### src/rtl/mult_pkg.sv
// rtl/mult_pkg.sv - shared state encoding and width helper for the sequential multiplier
//
// Purpose : constants and helper functions shared by the multiplier files.
// Contents: FSM state encodings (IDLE/RUN/FINISH), state_t, clog2().
package mult_pkg;

  typedef logic [1:0] state_t;

  localparam logic [1:0] IDLE   = 2'd0;
  localparam logic [1:0] RUN    = 2'd1;
  localparam logic [1:0] FINISH = 2'd2;

  // Number of bits needed to hold the values 0 .. value-1.
  function automatic int clog2(input int value);
    int result;
    result = 0;
    for (int v = value - 1; v > 0; v = v >> 1) begin
      result++;
    end
    return result;
  endfunction

endpackage

### src/rtl/Full_Adder.sv
// rtl/Full_Adder.sv - one-bit full adder cell
//
// Purpose : single-bit full adder, the building block of the ripple adder.
// Ports   : A, B, cin  - addend bits and carry in
//           sum, cout  - sum bit and carry out
module Full_Adder (
  input  logic A,
  input  logic B,
  input  logic cin,
  output logic sum,
  output logic cout
);

  assign sum  = A ^ B ^ cin;
  assign cout = (A & B) | (cin & (A ^ B));

endmodule

### src/rtl/nbit_ripple_adder.sv
// rtl/nbit_ripple_adder.sv - N-bit ripple-carry adder built from Full_Adder cells
//
// Purpose : sum = A + B + cin over N bits, carry out on cout.
// Ports   : A, B [N-1:0] - addends
//           cin          - carry in
//           sum  [N-1:0] - result
//           cout         - carry out of the top bit
module nbit_ripple_adder #(
  parameter int N = 8
) (
  input  logic [N-1:0] A,
  input  logic [N-1:0] B,
  input  logic         cin,
  output logic [N-1:0] sum,
  output logic         cout
);

  logic [N:0] carry;

  assign carry[0] = cin;

  for (genvar i = 0; i < N; i++) begin : g_bit
    Full_Adder u_fa (
      .A    (A[i]),
      .B    (B[i]),
      .cin  (carry[i]),
      .sum  (sum[i]),
      .cout (carry[i+1])
    );
  end

  assign cout = carry[N];

endmodule

### src/rtl/nbit_seq_multiplier.sv
// rtl/nbit_seq_multiplier.sv - N-bit shift-and-add sequential multiplier, signed/unsigned
//
// Purpose : computes a 2N-bit product of two N-bit operands in N+1 cycles
//           using one shared ripple adder; signed mode works on magnitudes
//           and negates the result at the end.
// Ports   : clk                 - rising-edge clock
//           resetN              - asynchronous active-low reset
//           start               - request, accepted in IDLE or FINISH
//           signedMode          - 1 = two's complement, sampled with start
//           inputM, inputQ[N-1:0] - multiplicand / multiplier, sampled with start
//           busy                - high in RUN and FINISH
//           done                - one-cycle pulse when product is written
//           product[2N-1:0]     - result, held until the next FINISH
module nbit_seq_multiplier
  import mult_pkg::*;
#(
  parameter int N = 8
) (
  input  logic           clk,
  input  logic           resetN,
  input  logic           start,
  input  logic           signedMode,
  input  logic [N-1:0]   inputM,
  input  logic [N-1:0]   inputQ,
  output logic           busy,
  output logic           done,
  output logic [2*N-1:0] product
);

  localparam int CW = clog2(N);

  state_t         state;
  logic [N-1:0]   m_reg;
  logic [N-1:0]   q_reg;
  logic [2*N:0]   acc;
  logic [CW-1:0]  cnt;
  logic           neg_flag;

  logic           load;
  logic           last_iter;
  logic [N-1:0]   mag_m;
  logic [N-1:0]   mag_q;
  logic [N-1:0]   add_sum;
  logic           add_cout;
  logic [N:0]     acc_hi_next;
  logic [2*N:0]   acc_next;
  logic [2*N-1:0] neg_sum;
  logic           unused_neg_cout;

  assign load      = start & ((state == IDLE) | (state == FINISH));
  assign last_iter = (cnt == CW'(N - 1));

  // Magnitudes; -2^(N-1) negates to itself, which read unsigned is 2^(N-1).
  assign mag_m = (signedMode & inputM[N-1]) ? (~inputM + N'(1)) : inputM;
  assign mag_q = (signedMode & inputQ[N-1]) ? (~inputQ + N'(1)) : inputQ;

  // The top bit of acc_hi is always 0 when an add happens (it was just
  // shifted in as 0), so an N-bit add plus carry-out covers acc_hi + M.
  nbit_ripple_adder #(.N(N)) u_acc_adder (
    .A    (acc[2*N-1:N]),
    .B    (m_reg),
    .cin  (1'b0),
    .sum  (add_sum),
    .cout (add_cout)
  );

  assign acc_hi_next = q_reg[0] ? {add_cout, add_sum} : acc[2*N:N];
  assign acc_next    = {1'b0, acc_hi_next, acc[N-1:1]};

  // Two's-complement negation of the finished product: ~acc + 1.
  nbit_ripple_adder #(.N(2*N)) u_neg_adder (
    .A    (~acc[2*N-1:0]),
    .B    ('0),
    .cin  (1'b1),
    .sum  (neg_sum),
    .cout (unused_neg_cout)
  );

  assign busy = (state == RUN) | (state == FINISH);

  always_ff @(posedge clk or negedge resetN) begin
    if (!resetN) begin
      state    <= IDLE;
      m_reg    <= '0;
      q_reg    <= '0;
      acc      <= '0;
      cnt      <= '0;
      neg_flag <= 1'b0;
      done     <= 1'b0;
      product  <= '0;
    end else begin
      done <= 1'b0;

      // The FINISH edge publishes the result even when a new start is
      // captured on the same edge; acc is not touched until RUN begins.
      if (state == FINISH) begin
        product <= neg_flag ? neg_sum : acc[2*N-1:0];
        done    <= 1'b1;
      end

      if (load) begin
        m_reg    <= mag_m;
        q_reg    <= mag_q;
        neg_flag <= signedMode & (inputM[N-1] ^ inputQ[N-1]);
        acc      <= '0;
        cnt      <= '0;
      end else if (state == RUN) begin
        acc   <= acc_next;
        q_reg <= q_reg >> 1;
        cnt   <= cnt + CW'(1);
      end

      case (state)
        IDLE:    if (start) state <= RUN;
        RUN:     if (last_iter) state <= FINISH;
        FINISH:  state <= start ? RUN : IDLE;
        default: state <= IDLE;
      endcase
    end
  end

endmodule

### config.mk
export PLATFORM = ihp-sg13g2
export DESIGN_NAME = nbit_seq_multiplier
export DESIGN_NICKNAME = d
export VERILOG_FILES = /design/src/rtl/mult_pkg.sv /design/src/rtl/Full_Adder.sv /design/src/rtl/nbit_ripple_adder.sv /design/src/rtl/nbit_seq_multiplier.sv
export SDC_FILE = /design/constraint.sdc
export NUM_CORES = 1
export LEC_CHECK = 0
export BUFFER_PORTS_ARGS = -buffer_cell sg13g2_buf_1
export CORE_ASPECT_RATIO = 1.25
export CORE_MARGIN = 20
export CORE_UTILIZATION = 25
export CTS_BUF_LIST = sg13g2_buf_4
export DETAILED_ROUTE_END_ITERATION = 10
export MAX_ROUTING_LAYER = Metal4
export PLACE_DENSITY = 0.5
export SLEW_MARGIN = 20
export SYNTH_ARGS = -nofsm -noshare
export SYNTH_HDL_FRONTEND = slang
export SYNTH_SLANG_ARGS = --single-unit
### constraint.sdc
create_clock -name clk -period 1.63 [get_ports clk]
set_input_delay 0.163 -clock clk [delete_from_list [all_inputs] [get_ports clk]]
set_output_delay 0.163 -clock clk [all_outputs]
set_load 0.005 [all_outputs]
# After elaboration in Yosys (flattened, before gate mapping)

Cells that the tools add are included.
Widths: inputs -> output; s select.

Flip-flop bits (word level): 56
Input bits: 20
Logic and storage cells: 111

Add/sub/neg operators: 3
Eq/ne operators: 5
Multiplexer cells: 15
Bitwise operators: 77
Reductions and logical operators: 3

Operator list:

| kind                | number |
|---|---|
| $mux 17             | 2 |
| $and 1x1->1         | 33 |
| $mux 8              | 4 |
| $xor 1x1->1         | 31 |
| $add 8x1->8 const B | 2 |
| $mux 16             | 1 |
| $not 16->16         | 1 |
| $not 8->8           | 2 |
| $mux 9              | 1 |
| $or 1x1->1          | 9 |
| $mux 3              | 2 |
| $pmux 2 s3          | 1 |
| $mux 2              | 2 |
| $ne 2x2->1 const B  | 2 |
| $add 3x1->3 const B | 1 |
| $eq 3x3->1 const B  | 1 |
| $eq 2x1->1 const B  | 1 |
| $eq 2x2->1 const B  | 1 |
| $logic_not 2->1     | 1 |
| $mux 1              | 2 |
| $reduce_and 2->1    | 1 |
| $reduce_bool 2->1   | 1 |
| $not 1->1           | 1 |

# Depth between registers and ports, before layout

Gate-level depths: netlist of the first run.

Depth in word-level cells: 18
Gate-level depth with buffers: 9

# Modules after synthesis

A second synthesis of the first run with hierarchy kept.

Cells, all modules: 429
Area total of the unflattened synthesis: 6243.0 µm²

Modules (own cells, without submodules):

| module              | instances | cells each | area each (µm²) |
|---|---|---|---|
| nbit_seq_multiplier | 1         | 309        | 4980.2 |
| Full_Adder          | 24        | 5          | 52.6 |

# Least setup slack after synthesis of the first run

No wires, ideal clock.

Path kind: register to register
From: register acc[1]
To: register product[15]
Arrival: 1.126 ns
Required time: 1.502 ns
Setup slack: 0.376 ns
Cell stages (with the launch flop): 9
Path buffers: 0
Clock period less this slack: 1.254 ns
Cells stage by stage: dfrbpq_1 or3_2 nor4_2 nand3b_1 or2_2 nor3_2 a21oi_2 xnor2_1 o21ai_1

Cells in the longest elaborated chain, start to end: 17

RTL lines:

| element                   | line                       | RTL |
|---|---|---|
| start: declaration        | nbit_seq_multiplier.sv:35  | `logic [2*N:0] acc;` |
| start signal: assignment  | nbit_seq_multiplier.sv:108 | `acc <= acc_next;` |
| $not 16->16               | nbit_seq_multiplier.sv:72  | `.A (~acc[2*N-1:0]),` |
| $and 1x1->1 (14 in a row) | Full_Adder.sv:15           | `assign cout = (A & B) \| (cin & (A ^ B));` |
| $xor 1x1->1               | Full_Adder.sv:14           | `assign sum = A ^ B ^ cin;` |
| $mux 16                   | nbit_seq_multiplier.sv:97  | `product <= neg_flag ? neg_sum : acc[2*N-1:0];` |
| end signal: assignment    | nbit_seq_multiplier.sv:97  |  |
| end: declaration          | nbit_seq_multiplier.sv:27  | `output logic [2*N-1:0] product` |

Every way passes these cells.
A chain may end at the register's enable or synchronous reset.

# Worst setup path after layout of the first run

Ends and elaborated chain as after synthesis.

==> impl_metrics.csv, run 1 <==
group,metric,value,unit
setup_path,worstPathCellList,"or3_2, nor4_2, nand3b_1, or2_2, nor3_2, a21oi_2, xnor2_1, o21ai_1",
sta,worstMarginPinSlew,0.350,ns
clocking,post-cts-setup-buffer-count,0,
placement,dpl_cell_area,5690,sq um
placement,io_buffers,37,
sta,finalMaxSlewViolations,0,
clocking,clkTransAtPathRegs,0.05,ns
yosys,synth-seq-cells,55,
global_routing,grt_overflow_total,0,
yosys,synthFlopType,"dfrbpq_1",
placement,gp_congestion,0.633,
clocking,cts_resized,0,
global_routing,antenna_found_initial,0,
finish,nets,408,
yosys,syn-num-nets,351,
placement,placed_cells,377,
job,drv_cap,0,
drt,vias,2327,
global_routing,track_usage,5.31,%
setup_path,slowest_stage,"dfrbpq_1",
placement,hpwlAfterDp,7410,microns
setup_path,r2r_setup_slack,0.24,ns
floorplan,num_rows,42,
finish,mostFrequentLayoutCell,"buf_1",
yosys,syn_area,5390,sq um
drt,antenna_left,0,
finish,antenna_cells,0,
global_routing,grt_max_degree,9,
clocking,cts_tree,"done",
floorplan,tapCellCount,0,
floorplan,core_area,20800,sq um
floorplan,io-pin-count,38,
hold_path,min_path_type,"input pin to flop",
yosys,synth_cell_types,31,
drt,drt-total-wl,9470,microns
finish,reg_top3,"acc x16, product x16",
drt,detail_route.iter0.violations,94,
floorplan,die_w,171,microns
clocking,cts.sinks,55,
finish,final_cells,387,
clocking,root_buffer,"buf_4",
drt,drc,0,
sta,finalClockSkew,0.00314,ns
sta,drv_fanout,0,
drt,drtPass1Iterations,4,
finish,final_cell_mix,"buf_1 (63), dfrbpq_1 (55), nand2_1 (49)",
drt,avgViaCountPerCell,6.01,
power_and_ir_drop,powerDensity,829,nW/um^2
sta,final-hold-violation-count,0,
setup_path,required,1.73,ns
floorplan,die_y,204,microns
setup_path,max_stage_delay,0.22,ns
sta,rsz0062_at_grt,"no",
setup_path,critPathKind,"flop to flop",
sta,clock.fmax,0.717,GHz
drt,dr_wl_metal3,4270,microns
setup_path,cp.arrival,1.50,ns
power_and_ir_drop,leakagePower,953,nW
setup_path,critPathMaxFanout,5,
finish,final_area,5830,sq um
sta,min_period_over_period,85.6,%
clocking,cts_hold_buf,0,
finish,area_growth,8.11,%
setup_path,cp-start-kind,"flop",
clocking,cts_made_buffers,9,
yosys,ys_seq_area_share,50.0,%
yosys,avgSynthCellArea,16.3,sq um
sta,slew_headroom,86.0,%
clocking,cts_max_path_buffers,2,
yosys,synth_cells,331,
sta,min_period,1.39,ns
global_routing,grt_first_pass_wirelength,15400,microns
drt,post_drt_wl_per_cell,24.5,microns
floorplan,die_area,35000,sq um
setup_path,end_kind,"flop",
sta,tns,0,ns
floorplan,initial_core_util,25.9,%
clocking,clk_latency,0.23,ns
finish,drive_above_1_share,4.39,%
global_routing,grt_pass1_vias,2510,
sta,finalSetupViolations,0,
drt,wl_metal4,125,microns
finish,fin_util,28.0,%
power_and_ir_drop,irDropWorstVdd,15.6,mV
drt,metal2_length,5080,microns
outcome,outcome,"finished, final reports clean",
yosys,yosysWarnings,1,
clocking,htreeDepth,3,
## layout make-up
cell class	count	area (sq um)
repair buffers	64	466
multi-input cells	239	2430
inverters	19	103
flip-flops and latches	55	2690
fillers	1426	15000
clock inverters	1	5.44
clock buffers	9	131
## metal layers
layer | track usage [%] | part of all wire (%) | up-vias
Metal5 | - | 0 | -
Metal4 | 0 | 1.3 | 0
Metal3 | 6.19 | 45 | 31
Metal2 | 9.51 | 54 | 1022
Metal1 | - | - | 1274
## metrics by stage
stage                     setup WS [ns]  power [W]  hold slack (ns)
after floorplan                   0.376    0.00399            0.260
after CTS                         0.232    0.00489            0.146
after global placement            0.264    0.00438            0.272
final                             0.235    0.00483            0.156
after global routing             0.0907    0.00517            0.147
after detailed placement          0.230    0.00441            0.274
## worst max-delay path: cells and delay by family (launching register included)
family           cells  cell delay, ns
AND/OR/NAND/NOR      5            0.79
flip-flops           1            0.22
XOR/XNOR             1            0.10
AO/OA/AOI/OAI        2            0.16
## synth_stat cells (3+ instances only)
library cell	n	area, sq um
nor2b_1	7	63.5
a21o_1	3	38.1
a21oi_1	6	54.4
or2_1	3	27.2
nand2b_1	8	72.6
xnor2_1	20	290
and3_1	3	38.1
dfrbpq_1	55	2690
nand3_1	11	99.8
a22oi_1	17	184
and2_1	3	27.2
inv_1	19	103
o21ai_1	44	399
buf_1	15	109
nor4_1	8	87.1
xor2_1	22	319
nand2_1	49	356
nor2_1	16	116
nor3_1	4	36.3
## cells by family after synthesis
logic type | after synthesis | share of synthesized area (%)
compound gates | 72 | 13.1
xor+xnor | 42 | 11.3
buf+inv | 37 | 4.98
flops | 55 | 50.0
mux | 2 | 0.673
simple gates | 123 | 20.0
## path summary, 6_finish.rpt
| check | startpoint | to | depth (start not counted) |
|---|---|---|---|
| max | acc[1]$_DFFE_PN0P_ | product[15]$_DFFE_PN0P_ | 8 |
| min | inputM[7] | m_reg[7]$_DFFE_PN0P_ | 3 |
| max reg2reg | acc[1]$_DFFE_PN0P_ | product[15]$_DFFE_PN0P_ | 8 |
| min reg2reg | product[1]$_DFFE_PN0P_ | product[1]$_DFFE_PN0P_ | 2 |
| max in group asynchronous | resetN | product[2]$_DFFE_PN0P_ | 3 |
| min in group asynchronous | resetN | acc[2]$_DFFE_PN0P_ | 2 |
## where the power goes
| group | internal [W] | switching (W) | total, W |
|---|---|---|---|
| sequential | 0.00257 | 0.000322 | 0.00289 |
| clock | 0.000206 | 0.000273 | 0.000479 |
| combinational | 0.000661 | 0.000801 | 0.00146 |
Note: power is estimated with default switching activity, not from simulation.
==> run 2, diff against run 1 <==
--- a/config.mk
+++ b/config.mk
@@ -12,7 +12,7 @@
 export CTS_BUF_LIST = sg13g2_buf_4
 export DETAILED_ROUTE_END_ITERATION = 10
 export MAX_ROUTING_LAYER = Metal4
-export PLACE_DENSITY = 0.5
+export PLACE_DENSITY = 0.39
 export SLEW_MARGIN = 20
 export SYNTH_ARGS = -nofsm -noshare
 export SYNTH_HDL_FRONTEND = slang
==> run 2 against run 1 <==
Against the previous run: sequential power about the same; register-to-register slack improved by 0.02 ns; sequential share of layout area decreased by 0.37 points; count of clock-buffer cells in the layout unchanged; sequential cell count unchanged; non-clock buffer count increased by 2; clock power increased by 4.8%; cell area increased by 0.81%; hold slack got worse by 0.020 ns; setup slack improved by 0.018 ns.
==> impl_metrics.csv, run 2 (synthesis results as in run 1) <==
group,metric,value,unit
setup_path,cp.arrival,1.48,ns
drt,avgViaCountPerCell,5.88,
finish,drive_above_1_share,5.40,%
clocking,clkTransAtPathRegs,0.05,ns
global_routing,grt_first_pass_wirelength,15400,microns
sta,drv_fanout,0,
sta,whs,0.136,ns
global_routing,track_usage,5.41,%
drt,antenna_left,0,
outcome,outcome,"finished, final reports clean",
global_routing,grt_overflow_total,0,
finish,area_growth,8.98,%
sta,min_period_over_period,84.4,%
power_and_ir_drop,irDropWorstVdd,7.66,mV
clocking,cts_made_buffers,9,
drt,vias,2288,
sta,finalMaxSlewViolations,0,
setup_path,cp-start-kind,"flop",
finish,mostFrequentLayoutCell,"buf_1",
clocking,root_buffer,"buf_4",
floorplan,num_rows,42,
setup_path,end_kind,"flop",
hold_path,min_from,"inputQ[7]",
clocking,cts.sinks,55,
setup_path,reg2regPathDepth,8,
floorplan,initial_core_util,25.9,%
finish,final_cells,389,
sta,final-hold-violation-count,0,
sta,clock.fmax,0.726,GHz
global_routing,antenna_found_initial,0,
global_routing,grt_pass1_vias,2467,
placement,placed_cells,379,
sta,slew_headroom,89.9,%
placement,io_buffers,37,
setup_path,r2r_setup_slack,0.25,ns
sta,min_period,1.38,ns
clocking,cts_max_path_buffers,2,
drt,post_drt_wl_per_cell,24.6,microns
global_routing,grt_max_degree,9,
finish,nets,410,
finish,final_cell_mix,"buf_1 (61), dfrbpq_1 (55), nand2_1 (49)",
placement,gp_congestion,0.624,
floorplan,tapCellCount,0,
sta,rsz0062_at_grt,"no",
placement,hpwlAfterDp,7570,microns
drt,drc,0,
sta,finalSetupViolations,0,
hold_path,min_path_type,"input pin to flop",
setup_path,max_stage_delay,0.22,ns
setup_path,critPathKind,"flop to flop",
sta,finalClockSkew,0.00737,ns
floorplan,die_y,204,microns
floorplan,core_area,20800,sq um
setup_path,worstReg2RegStart,"acc[1]$_DFFE_PN0P_",
hold_path,hold_path_depth,3,
drt,wl_metal4,90,microns
sta,worstMarginPinSlew,0.254,ns
clocking,cts_tree,"done",
drt,drt-total-wl,9570,microns
floorplan,die_w,171,microns
setup_path,required,1.74,ns
finish,antenna_cells,0,
drt,drtPass1Iterations,4,
floorplan,die_area,35000,sq um
power_and_ir_drop,leakagePower,948,nW
power_and_ir_drop,powerDensity,825,nW/um^2
drt,metal2_length,4940,microns
finish,reg_top3,"acc x16, product x16",
setup_path,critPathMaxFanout,5,
drt,detail_route.iter0.violations,116,
clocking,clk_latency,0.24,ns
clocking,cts_hold_buf,0,
clocking,post-cts-setup-buffer-count,0,
sta,tns,0,ns
floorplan,io-pin-count,38,
hold_path,hold_path_end,"q_reg[7]$_DFFE_PN0P_",
job,drv_cap,0,
drt,dr_wl_metal3,4530,microns
setup_path,rr_endpoint,"product[15]$_DFFE_PN0P_",
clocking,htreeDepth,3,
setup_path,worstPathCellList,"or3_2, nor4_2, nand3b_1, or2_2, nor3_2, a21oi_2, xnor2_1, o21ai_1",
clocking,cts_resized,0,
setup_path,slowest_stage,"dfrbpq_1",
## run 2: cell types whose count changed in the layout (fill, tap and decap cells not counted), sizes merged
| cell | delta |
|---|---|
| buf | +2 |
## run 2: cell type report
type	count	area (sq um)
repair buffers	66	513
fillers	1439	14900
multi-input cells	239	2430
inverters	19	103
flip-flops and latches	55	2690
clock inverters	1	5.44
clock buffers	9	131
## run 2: worst max-delay path: cells and delay by family (launching register included)
family          cells  cell delay, ns
simple gates        5            0.77
flops               1            0.22
xor+xnor            1            0.10
compound gates      2            0.16
## run 2: per-stage QoR
stage / power (W) / cell area (sq um) / setup WS (ns) / util (%)
after CTS: 0.00492 / 5880 / 0.246 / 28.2
final: 0.00485 / 5880 / 0.253 / 28.2
after detailed placement: 0.00442 / 5740 / 0.248 / 27.6
after global routing: 0.00521 / 5880 / 0.118 / 28.2
after floorplan: 0.00399 / 5390 / 0.376 / -
after global placement: 0.00442 / 5740 / 0.268 / 27.6
## run 2: how the worst max path moves through the flow
stage	startpoint	to
2_1_floorplan	acc[1]$_DFFE_PN0P_	product[15]$_DFFE_PN0P_
3_3_place_gp	acc[8]$_DFFE_PN0P_	acc[13]$_DFFE_PN0P_
3_5_place_dp	acc[1]$_DFFE_PN0P_	product[15]$_DFFE_PN0P_
4_1_cts	acc[1]$_DFFE_PN0P_	product[15]$_DFFE_PN0P_
5_1_grt	acc[1]$_DFFE_PN0P_	product[15]$_DFFE_PN0P_
6_report	acc[1]$_DFFE_PN0P_	product[15]$_DFFE_PN0P_
## run 2: power by group
part | switching (W) | internal, W
combinational | 0.000788 | 0.000673
clock | 0.000295 | 0.000206
sequential | 0.000320 | 0.00257
## run 2: per-layer routing
layer | track usage [%] | share of wire, % | up-vias
Metal5 | - | 0 | -
Metal4 | 0 | 0.94 | 0
Metal3 | 6.65 | 47 | 22
Metal2 | 9.24 | 52 | 987
Metal1 | - | - | 1279
==> run 3, diff against run 2 <==
--- a/config.mk
+++ b/config.mk
@@ -5,6 +5,7 @@
 export SDC_FILE = /design/constraint.sdc
 export NUM_CORES = 1
 export LEC_CHECK = 0
+export ABC_AREA = 1
 export BUFFER_PORTS_ARGS = -buffer_cell sg13g2_buf_1
 export CORE_ASPECT_RATIO = 1.25
 export CORE_MARGIN = 20
==> constraint.sdc (replaced) <==
create_clock -name clk -period 1.4 [get_ports clk]
set_input_delay 0.14 -clock clk [delete_from_list [all_inputs] [get_ports clk]]
set_output_delay 0.14 -clock clk [all_outputs]
set_load 0.005 [all_outputs]
==> run 3 against run 2 <==
Against the previous run: the run now ends with negative setup slack unresolved; wire length up 4.8%; clock skew down 0.0012 ns; first-iteration DRC count down 31%; highest routed layer unchanged.
==> impl_metrics.csv, run 3 <==
group,metric,value,unit
global_routing,grt_max_degree,9,
drt,avgViaCountPerCell,5.66,
power_and_ir_drop,p_sw_share,31.1,%
power_and_ir_drop,irDropWorstVdd,7.55,mV
clocking,root_buffer,"buf_4",
sta,min_period,1.44,ns
finish,antenna_cells,0,
drt,drtPass1Iterations,4,
sta,clock.fmax,0.697,GHz
setup_path,startpoint,"acc[3]$_DFFE_PN0P_",
clocking,clk_latency,0.24,ns
setup_path,worstPathCellList,"inv_2, nand4_1, nor3_2, nand2_2, nor2_2, nand2_2, nor3_2, buf_1, nand2_2, a21oi_1, nand2b_1, a21oi_1",
finish,mostFrequentLayoutCell,"buf_1",
sta,worstMarginPinSlew,0.251,ns
sta,setup_ws,-0.0354,ns
clocking,cts_hold_buf,0,
hold_path,hold_path_depth,3,
sta,min_period_over_period,103,%
sta,rsz0062_at_grt,"yes",
global_routing,grt_first_pass_wirelength,16200,microns
outcome,failed_checks,"negative setup slack",
yosys,avgSynthCellArea,14.9,sq um
drt,vias,2492,
setup_path,critPathMaxFanout,3,
yosys,synth_commonest_cells,"nand2_1 (77), dfrbpq_1 (55), o21ai_1 (39)",
floorplan,initial_core_util,25.7,%
yosys,synth_area_leaders,"dfrbpq_1 (51%), nand2_1 (11%), o21ai_1 (6.7%)",
setup_path,required,1.52,ns
setup_path,max_stage_delay,0.21,ns
sta,whs,0.0973,ns
floorplan,tapCellCount,0,
finish,reg_top3,"acc x16, product x16",
power_and_ir_drop,intPower,0.00432,W
drt,antenna_left,0,
placement,gp_congestion,0.607,
floorplan,die_y,203,microns
floorplan,die_area,34600,sq um
floorplan,io-pin-count,38,
clocking,clkTransAtPathRegs,0.05,ns
floorplan,num_rows,42,
drt,detail_route.iter0.violations,80,
clocking,cts.sinks,55,
yosys,yosysWarnings,1,
sta,final-hold-violation-count,0,
hold_path,hold_path_end,"q_reg[7]$_DFFE_PN0P_",
finish,drive_above_1_share,7.95,%
power_and_ir_drop,p_comb_share,35.8,%
setup_path,r2r_setup_slack,-0.04,ns
setup_path,cp.arrival,1.56,ns
clocking,cts_made_buffers,9,
sta,finalSetupViolations,3,
job,drv_cap,0,
hold_path,min_from,"inputQ[7]",
finish,nets,461,
yosys,ys_seq_area_share,50.7,%
floorplan,die_w,170,microns
sta,tns,-0.0632,ns
setup_path,worstReg2RegStart,"acc[3]$_DFFE_PN0P_",
outcome,outcome,"finished with violations",
global_routing,antenna_found_initial,0,
global_routing,grt_overflow_total,0,
yosys,synth_cell_types,24,
yosys,synthFlopType,"dfrbpq_1",
yosys,synth_top_area_share,50.7,%
yosys,yosys.area.top_type,"dfrbpq_1",
clocking,htreeDepth,3,
yosys,synth_cells,356,
yosys,syn_area,5310,sq um
setup_path,critPathKind,"flop to flop",
power_and_ir_drop,leakagePower,926,nW
drt,drt-total-wl,10000,microns
finish,fin_util,29.1,%
clocking,cts_max_path_buffers,2,
setup_path,reg2regPathDepth,12,
hold_path,min_path_type,"input pin to flop",
sta,finalMaxSlewViolations,0,
finish,final.fill_count,1448,
finish,area_growth,13.3,%
setup_path,rr_endpoint,"product[13]$_DFFE_PN0P_",
sta,drv_fanout,0,
clocking,cts_tree,"done",
sta,finalClockSkew,0.00615,ns
power_and_ir_drop,seqPwrFrac,54.8,%
placement,hpwlAfterDp,7960,microns
sta,slew_headroom,90.0,%
yosys,synth_most_common_cell,"nand2_1",
yosys,syn-num-nets,376,
placement,io_buffers,37,
global_routing,track_usage,5.77,%
yosys,synth-seq-cells,55,
power_and_ir_drop,power,0.00627,W
setup_path,slowest_stage,"dfrbpq_1",
drt,drc,0,
setup_path,cp_common_cell,"nand2_2",
floorplan,core_area,20700,sq um
global_routing,grt_pass1_vias,2636,
power_and_ir_drop,clkPwrFrac,9.3,%
power_and_ir_drop,powerDensity,1040,nW/um^2
setup_path,end_kind,"flop",
finish,final_cell_mix,"buf_1 (79), nand2_1 (73), dfrbpq_1 (48)",
setup_path,cp-start-kind,"flop",
drt,post_drt_wl_per_cell,22.8,microns
power_and_ir_drop,netSwitchingPower,0.00195,W
## run 3: cell count changes after synthesis, moves of 6 or more
cell,previous run,this run
inv_1,19,33
a21oi_1,6,37
buf_1,15,8
nor2b_1,7,1
nor2_1,16,35
nor4_1,8,0
xor2_1,22,13
nand2_1,49,77
a22oi_1,17,1
## run 3: metal layers
| metal | part of all wire, % | vias up | wire length, microns | track usage, % |
|---|---|---|---|---|
| Metal5 | 0 | - | 0 | - |
| Metal4 | 0.60 | 0 | 60 | 0 |
| Metal3 | 48 | 13 | 4800 | 7.31 |
| Metal2 | 51 | 1111 | 5160 | 9.57 |
| Metal1 | - | 1368 | - | - |
## run 3: area by class of cell
type / instances / area [sq um] / area share (%)
multi-input cells: 256 / 2360 / 39.2
inverters: 35 / 196 / 3.26
clock buffers: 9 / 131 / 2.17
flip-flops and latches: 55 / 2710 / 45.0
repair buffers: 84 / 619 / 10.3
clock inverters: 1 / 5.44 / 0.0904
## run 3: kinds of logic (layout without fill, tap and decap cells)
family | after synthesis | count (layout) | share of synthesized area, %
AOI/OAI and AO/OA | 77 | 77 | 13.2
xor gates and xnor gates | 33 | 33 | 9.02
buffers and inverters | 45 | 129 | 5.19
DFF | 55 | 55 | 50.7
muxes | 1 | 1 | 0.342
and+or+nand+nor | 145 | 145 | 21.6
## run 3: power groups by stage
stage | sequential, W | combinational [W] | clock [W]
floorplan | 0.00340 | 0.00152 | 0
global placement | 0.00346 | 0.00222 | 0
detailed placement | 0.00347 | 0.00221 | 0
CTS | 0.00343 | 0.00223 | 0.000621
global route | 0.00352 | 0.00259 | 0.000684
finish | 0.00344 | 0.00225 | 0.000584
## run 3: worst max path at each step
| stage | to | slack [ns] | depth (start not counted) |
|---|---|---|---|
| finish | product[13]$_DFFE_PN0P_ | -0.04 | 12 |
| global route | product[12]$_DFFE_PN0P_ | -0.16 | 11 |
| CTS | product[15]$_DFFE_PN0P_ | 0.002 | 12 |
| detailed placement | product[15]$_DFFE_PN0P_ | 0.01 | 12 |
| global placement | product[15]$_DFFE_PN0P_ | 0.05 | 12 |
| floorplan | product[15]$_DFFE_PN0P_ | 0.16 | 12 |
## run 3: repair_timing
item                                    in CTS  in global routing
gates cloned                                 0                  0
resized for setup                            0                 13
pin swaps                                    0                  5
setup buffers                                1                  6
endpoints found under the setup margin       1                  7
## run 3: critical path: cells and delay by family (launching register included)
| family | cells | cell delay (ns) |
|---|---|---|
| and+or+nand+nor | 8 | 0.82 |
| AOI/OAI and AO/OA | 2 | 0.13 |
| buffers and inverters | 2 | 0.17 |
| DFF | 1 | 0.21 |
## run 3: stage by stage
step                      instance area (sq um)  instances  worst slack [ns]
after floorplan                            5310        356             0.159
after global placement                     5800        423            0.0478
after detailed placement                   5800        423            0.0111
after CTS                                  5940        434           0.00204
after global routing                       6020        440            -0.157
final                                      6020        440           -0.0354
